### config.mk
export PLATFORM = asap7
export DESIGN_NAME = uart_rx_param
export DESIGN_NICKNAME = d
export VERILOG_FILES = /design/src/rtl/uart_rx_param.sv
export SDC_FILE = /design/constraint.sdc
export NUM_CORES = 1
export LEC_CHECK = 0
export ABC_AREA = 1
export BUFFER_PORTS_ARGS = -buffer_cell BUFx2_ASAP7_75t_R
export CAP_MARGIN = 20
export CELL_PAD_IN_SITES_DETAIL_PLACEMENT = 2
export CELL_PAD_IN_SITES_GLOBAL_PLACEMENT = 2
export CORE_MARGIN = 1
export CORE_UTILIZATION = 44
export CORNER = WC
export DETAILED_ROUTE_END_ITERATION = 16
export GPL_TIMING_DRIVEN = 0
export PLACE_DENSITY = 0.93
export SLEW_MARGIN = 5
export SYNTH_ARGS = -nofsm -noshare
export SYNTH_HDL_FRONTEND = slang
export SYNTH_SLANG_ARGS = --single-unit
### constraint.sdc
# times in ps, capacitances in fF
create_clock -name clk -period 950 [get_ports clk]
set_input_delay 190 -clock clk [delete_from_list [all_inputs] [get_ports clk]]
set_output_delay 190 -clock clk [all_outputs]
set_load 10 [all_outputs]
### src/rtl/uart_rx_param.sv
// uart_rx_param: parametrised oversampling UART receiver with majority vote, error detection and valid/ready output
// Optional parity check is built only when UART_RX_PARITY_EN is defined.
module uart_rx_param #(
  parameter int CLK_FREQ   = 12000000,
  parameter int BAUD       = 9600,
  parameter int OVERSAMPLE = 16,
  parameter int DATA_BITS  = 8,
  parameter int STOP_BITS  = 1,
  parameter int PARITY_ODD = 0
) (
  input  logic                 clk,
  input  logic                 nrst,
  input  logic                 rx,
  output logic [DATA_BITS-1:0] rx_data,
  output logic                 rx_valid,
  input  logic                 rx_ready,
  output logic                 busy,
  output logic                 frame_err,
  output logic                 parity_err,
  output logic                 break_det,
  output logic                 overrun
);
  localparam int DIV = CLK_FREQ / (BAUD * OVERSAMPLE);
  localparam int CW  = (DIV > 1) ? $clog2(DIV) : 1;
  localparam int OW  = $clog2(OVERSAMPLE);
  localparam int IW  = $clog2(DATA_BITS);
  localparam logic [OW-1:0] S_LO  = OW'(OVERSAMPLE / 2 - 1);
  localparam logic [OW-1:0] S_MID = OW'(OVERSAMPLE / 2);
  localparam logic [OW-1:0] S_HI  = OW'(OVERSAMPLE / 2 + 1);
  localparam logic [OW-1:0] S_END = OW'(OVERSAMPLE - 1);
  if (DIV < 1 || OVERSAMPLE < 8 || OVERSAMPLE % 2 != 0 || DATA_BITS < 5 || DATA_BITS > 9 ||
      (STOP_BITS != 1 && STOP_BITS != 2) || (PARITY_ODD != 0 && PARITY_ODD != 1)) begin : g_bad_param
    $error("uart_rx_param: illegal parameter combination");
  end
  typedef enum logic [2:0] {
    IDLE, START, DATA, STOP, WAIT_IDLE
`ifdef UART_RX_PARITY_EN
    , PARITY
`endif
  } state_t;
  state_t               state_q, state_d;
  logic                 rx_meta_q, rx_sync_q;
  logic [CW-1:0]        cnt_q, cnt_d;
  logic [OW-1:0]        os_q, os_d;
  logic [1:0]           samp_q, samp_d;
  logic [IW-1:0]        idx_q, idx_d;
  logic                 stop_q, stop_d;
  logic [DATA_BITS-1:0] shift_q, shift_d;
  logic [DATA_BITS-1:0] rx_data_q, rx_data_d;
  logic                 rx_valid_q, rx_valid_d;
  logic                 fe_q, fe_d, bd_q, bd_d, ov_q, ov_d;
  logic                 tick, eval, maj, deliver, load;
`ifdef UART_RX_PARITY_EN
  logic                 par_err_q, par_err_d, pe_q, pe_d;
`endif
  assign tick = cnt_q == CW'(DIV - 1);
  assign eval = tick && os_q == S_HI;
  assign maj  = (samp_q[0] & samp_q[1]) | (samp_q[0] & rx_sync_q) | (samp_q[1] & rx_sync_q);
  // Two-flop synchronizer, reset to the idle (high) line level
  always_ff @(posedge clk or negedge nrst)
    if (!nrst) {rx_sync_q, rx_meta_q} <= 2'b11;
    else       {rx_sync_q, rx_meta_q} <= {rx_meta_q, rx};
  // Tick divider and oversample position, both held cleared while idle so a start edge restarts them
  always_comb begin
    cnt_d  = (state_q == IDLE || tick) ? '0 : cnt_q + 1'b1;
    os_d   = (state_q == IDLE) ? '0 : !tick ? os_q : (os_q == S_END) ? '0 : os_q + 1'b1;
    samp_d = {(tick && os_q == S_MID) ? rx_sync_q : samp_q[1], (tick && os_q == S_LO) ? rx_sync_q : samp_q[0]};
  end
  // Frame FSM: next state, payload assembly and per-frame error pulses (break > frame > parity)
  always_comb begin
    state_d = state_q;
    idx_d   = idx_q;
    stop_d  = stop_q;
    shift_d = shift_q;
    fe_d    = 1'b0;
    bd_d    = 1'b0;
    deliver = 1'b0;
`ifdef UART_RX_PARITY_EN
    par_err_d = par_err_q;
    pe_d      = 1'b0;
`endif
    case (state_q)
      IDLE: if (!rx_sync_q) begin
        state_d = START;
        idx_d   = '0;
        stop_d  = 1'b0;
        shift_d = '0;
`ifdef UART_RX_PARITY_EN
        par_err_d = 1'b0;
`endif
      end
      START: if (eval) state_d = maj ? IDLE : DATA;
      DATA: if (eval) begin
        shift_d[idx_q] = maj;
        idx_d = idx_q + 1'b1;
        if (idx_q == IW'(DATA_BITS - 1)) begin
          idx_d = '0;
`ifdef UART_RX_PARITY_EN
          state_d = PARITY;
`else
          state_d = STOP;
`endif
        end
      end
`ifdef UART_RX_PARITY_EN
      PARITY: if (eval) begin
        par_err_d = ^shift_q ^ maj ^ 1'(PARITY_ODD);
        state_d   = STOP;
      end
`endif
      STOP: if (eval) begin
        if (!maj) begin
          bd_d    = shift_q == '0;
          fe_d    = shift_q != '0;
          state_d = WAIT_IDLE;
        end else if (stop_q == 1'(STOP_BITS - 1)) begin
          state_d = IDLE;
`ifdef UART_RX_PARITY_EN
          pe_d    = par_err_q;
          deliver = !par_err_q;
`else
          deliver = 1'b1;
`endif
        end else stop_d = 1'b1;
      end
      WAIT_IDLE: if (rx_sync_q) state_d = IDLE;
      default: state_d = IDLE;
    endcase
  end
  // Output handshake: load a good frame if the slot is free or being accepted, otherwise drop it and flag overrun
  always_comb begin
    load       = deliver && (!rx_valid_q || rx_ready);
    rx_valid_d = load || (rx_valid_q && !rx_ready);
    rx_data_d  = load ? shift_q : rx_data_q;
    ov_d       = deliver && !load;
  end
  // State and output registers
  always_ff @(posedge clk or negedge nrst)
    if (!nrst) begin
      state_q    <= IDLE;
      cnt_q      <= '0;
      os_q       <= '0;
      samp_q     <= '0;
      idx_q      <= '0;
      stop_q     <= 1'b0;
      shift_q    <= '0;
      rx_data_q  <= '0;
      rx_valid_q <= 1'b0;
      fe_q       <= 1'b0;
      bd_q       <= 1'b0;
      ov_q       <= 1'b0;
`ifdef UART_RX_PARITY_EN
      par_err_q  <= 1'b0;
      pe_q       <= 1'b0;
`endif
    end else begin
      state_q    <= state_d;
      cnt_q      <= cnt_d;
      os_q       <= os_d;
      samp_q     <= samp_d;
      idx_q      <= idx_d;
      stop_q     <= stop_d;
      shift_q    <= shift_d;
      rx_data_q  <= rx_data_d;
      rx_valid_q <= rx_valid_d;
      fe_q       <= fe_d;
      bd_q       <= bd_d;
      ov_q       <= ov_d;
`ifdef UART_RX_PARITY_EN
      par_err_q  <= par_err_d;
      pe_q       <= pe_d;
`endif
    end
  assign rx_data   = rx_data_q;
  assign rx_valid  = rx_valid_q;
  assign busy      = state_q != IDLE;
  assign frame_err = fe_q;
  assign break_det = bd_q;
  assign overrun   = ov_q;
`ifdef UART_RX_PARITY_EN
  assign parity_err = pe_q;
`else
  assign parity_err = 1'b0;
`endif
endmodule

After elaboration in Yosys (flattened, before gate mapping)
Cells that the tools add are included.

word-level totals
  output and inout port bits = 14
  input port bits = 4
  bits in registers = 42
  word-level logic and storage cells = 105

cells by class
  bitwise gates (word level) = 5
  $add $sub $neg = 3
  multiplexer cells = 39
  equality and inequality tests = 18
  order comparisons = 2
  reduce and logical (&&, ||, !) cells = 23

operators by type and width
  cell                                                                           number
  3-bit two-way mux                                                              11
  8-bit two-way mux                                                              2
  8-bit case mux with 2 select lines                                             1
  1-bit two-way mux                                                              15
  3-bit case mux with 5 select lines                                             1
  2-bit inequality test (second input constant)                                  7
  4-bit == test (second input constant)                                          3
  4-bit two-way mux                                                              3
  8-bit bitwise mux                                                              1
  8-bit zero test                                                                1
  8-bit nonzero test                                                             1
  7-bit by 1-bit adder with 7-bit output (second input constant)                 1
  7-bit == test (second input constant)                                          1
  1-bit logical AND                                                              7
  7-bit two-way mux                                                              1
  7-bit AND reduction                                                            1
  3-bit by 2-bit == test with 1-bit output (second input constant)               2
  3-bit == test (second input constant)                                          2
  3-bit case mux with 2 select lines                                             1
  2-bit nonzero test                                                             3
  4-bit by 1-bit adder with 4-bit output (second input constant)                 1
  4-bit by 3-bit == test with 1-bit output (second input constant)               1
  3-bit by 4-bit less-than comparator with 1-bit output (second input constant)  1
  4-bit AND reduction                                                            1
  14 further kinds                                                               21

Depth between registers and ports, before layout
  depth after elaboration = 9
  mapped depth = 9
  mapped depth without buffers = 8

Least setup slack after synthesis
OpenSTA, ideal clock, no wires.

  path type = reg-to-output
  start = reg state_q[1]
  end = out busy
  required time = 760.0 ps
  buffers on the path = 0
  slack = 479.0 ps
  arrival = 281.0 ps
  stages on the path, launching flop included = 4
  cell sequence = DFFASRHQNx1 -> NAND2x1 -> NOR2x1 -> INVx1

on the way
  word-level cells in the longest chain between the ends = 1

RTL lines
  what                    RTL line  source
  from (decl)             41        state_t state_q, state_d;
  from (signal assigned)  157       state_q <= state_d;
  3-bit nonzero test      176       assign busy = state_q != IDLE;
  to (decl)               17        output logic busy,

No other way between the ends.

Final worst setup path
  start = reg state_q[2]
  end = out busy

Same word-level chain as after synthesis.

==> impl_metrics.csv <==
group,metric,value,unit
clock_tree,clk_pin_slew,58,ps
global_route,grt_use_total,0.07756,
logic_synthesis,async_flop_share,1.000,
hold_path,hp-start,"rx_meta_q$_DFF_PN1_",
power,irDropWorstVdd,0.4955,mV
setup_path,cp-start-kind,"flop",
cells_and_area,fillers,538,
clock_tree,cts_tree,"done",
detailed_routing,num_vias,2347,
detailed_routing,wl_m3,441,µm
sta,max_freq,1.624,GHz
floorplan,die_w,11.05,µm
logic_synthesis,synthFlopType,"DFFASRHQNx1",
clock_tree,cts.sinks,41,
cells_and_area,synthToLayoutAreaGrowth,16.36,%
hold_path,whs_path_depth,1,
flow_run,maxCapViolCount,0,
detailed_routing,routed_via_density,5.987,
clock_tree,holdBufCountCts,0,
clock_tree,clock_latency,82,ps
logic_synthesis,seq_area_frac_synth,0.4318,
floorplan,die-area,122.0,µm²
clock_tree,root_buffer,"BUFx2",
power,p_leak,439.0,nW
sta,drv_slew,0,
detailed_routing,wl_per_cell,1.964,µm
global_route,grt_first_pass_wirelength,1206,µm
detailed_routing,drt_iter0_drc,38,
detailed_routing,top_layer,"M5",
sta,period_share,0.6483,
global_route,grt_overflow,0,
cells_and_area,insertedDiodeCount,0,
hold_path,holdCritPathClass,"reg2reg",
logic_synthesis,synth_cell_types,27,
setup_path,r2r_end,"rx_data[7]$_DFFE_PN0P_",
setup_path,crit_fanout,6,
detailed_routing,drc,0,
cells_and_area,register_area,15.54,µm²
floorplan,die_h,11.05,µm
setup_path,crit_arrival,426,ps
logic_synthesis,ys_ff_latch,41,
sta,slew_headroom,0.4133,
cells_and_area,nets,329,
setup_path,worstPathRequired,760,ps
setup_path,cp-end-kind,"output port",
detailed_routing,wl_m2,269,µm
clock_tree,cts_setup_buffers,0,
sta,period_needed,615.9,ps
floorplan,start_util,0.4480,
hold_path,whs_endpoint,"rx_sync_q$_DFF_PN1_",
sta,finalSetupTns,0,ps
detailed_routing,routed_wl,770,µm
sta,finalHoldViolCount,0,
detailed_routing,postRouteAntennaNets,0,
cells_and_area,multi_input_area,17.61,µm²
setup_path,reg2reg_depth,7,
sta,setup_violations,0,
logic_synthesis,syn_inst,260,
logic_synthesis,postSynthAreaPerCell,0.1385,µm²
clock_tree,cts_buffers,5,
sta,holdWs,68.13,ps
status,status,"finished clean",
clock_tree,htreeDepth,2,
placed_design,numPortBuffers,16,
setup_path,crit_type,"reg2out",
placed_design,dpl.hpwl,553.6,µm
power,power_density,1082,nW/µm²
setup_path,rrSetupSlack,462,ps
clock_tree,ctsResizeCount,0,
floorplan,ioPinCount,18,
cells_and_area,drive_gt1_frac,0.2025,
sta,fin_skew,9.784,ps
global_route,grt_max_degree,42,
floorplan,row_count,33,
logic_synthesis,yosys_warnings,1,
sta,tightest_slew,187.7,ps
logic_synthesis,synthesis.area,36.00,µm²
clock_tree,cts_max_path_buffers,2,
setup_path,reg2reg_from,"os_q[2]$_DFFE_PN0P_",
detailed_routing,m4WireLength,42,µm
floorplan,coreArea,80.35,µm²
sta,rsz0062_at_grt,"false",
detailed_routing,firstDrtPassIters,2,
global_route,grt_pass1_vias,2397,
setup_path,critPathLaunch,"state_q[2]$_DFFE_PN0P_",
placed_design,gp_congestion,0.5303,
kinds of logic after synthesis:
logic type	count (synthesis)	share of synthesized area
AO/OA/AOI/OAI	40	0.1223
adder cells (fa/ha/maj)	1	0.003645
flip-flops	41	0.4318
AND/OR/NAND/NOR	121	0.3633
other	2	0.002430
buffers and inverters	55	0.07655
sequential cells by signal, summed over array words and instances, names as in the netlist:
register	flops
os_q	4
idx_q	3
break_det	1
shift_q	8
rx_data	8
rx_valid	1
rx_meta_q	1
rx_sync_q	1
overrun	1
cnt_q	7
state_q	3
frame_err	1
samp_q	2
stage by stage:
step           total power [W]    util  setup WS [ps]  instances  cell area [µm²]
5_1_grt             0.00004719  0.5213          312.9        392            41.89
3_3_place_gp        0.00002663  0.5083          447.7        382            40.84
3_5_place_dp        0.00002666  0.5083          445.3        382            40.84
6_report            0.00004534  0.5213          334.1        392            41.89
2_1_floorplan       0.00002562       -          479.0        300            37.75
4_1_cts             0.00004517  0.5155          339.5        390            41.42
synth_stat cells (3+ instances only):
cell type | count | area [µm²]
NOR2x2 | 3 | 0.4374
AND4x1 | 4 | 0.4082
DFFASRHQNx1 | 41 | 15.54
OAI21x1 | 21 | 2.449
OA21x2 | 6 | 0.6124
NAND2x1 | 31 | 2.712
NAND3x1 | 17 | 2.726
AND2x2 | 7 | 0.6124
INVx1 | 47 | 2.056
NAND2x2 | 11 | 1.604
AND3x1 | 21 | 1.837
BUFx2 | 3 | 0.2187
AO21x1 | 10 | 0.8748
NOR2x1 | 22 | 1.925
where the power goes:
part           internal [W]  leakage [nW]    total, W  switching (W)
Sequential        0.0000229          78.9   0.0000230   0.0000000287
Combinational   0.000000767           353  0.00000349     0.00000237
Clock            0.00000659          7.54   0.0000189      0.0000123
Total             0.0000302           439   0.0000453      0.0000147
worst max-delay path by stage:
stage	to	slack, ps	depth (start not counted)
after CTS	busy	340	4
after global placement	busy	448	4
after floorplan	busy	479	3
final	busy	334	4
after detailed placement	busy	445	4
after global routing	busy	313	4
worst max-delay path, stage by stage (launching register included):
cell and delay (ps):
DFFASRHQNx1 130, INVx1 49, NOR2x1 49, INVx1 42
BUFx2 70
cells in the final DEF, fill, tap and decap left out:
cell type,instances
BUFx2,27
OR4x2,1
TIEHIx1,41
AOI21x1,1
OAI21x1,21
INVx2,2
OA21x2,6
INVx3,1
AO31x2,1
NAND3x2,1
NOR2x1,22
NAND2x2,11
BUFx12,2
AO21x1,10
INVx1,47
BUFx6f,2
NOR3x1,2
DFFASRHQNx1,41
NOR2x2,3
AND4x1,4
NAND2x1,31
AND3x1,21
OA211x2,1
OR3x1,1
AND2x2,7
MAJx2,1
NAND3x1,17
TIELOx1,1
per-layer routing:
layer  GRT usage  vias up
M1             -      904
M2        0.1536     1346
M3        0.1805       82
M4       0.01708       15
M5       0.02253        0
M6             0        0
M7             0        -
area by class of cell:
cell class              count  share of cell area
repair buffers             18             0.03898
inverters                  50             0.05360
flip-flops and latches     41              0.3710
plain buffers               5             0.01218
tie cells                  42             0.04386
clock buffers               8             0.01392
multi-input cells         162              0.4205
well taps                  66             0.04595
(Power assumes the default switching activity.)
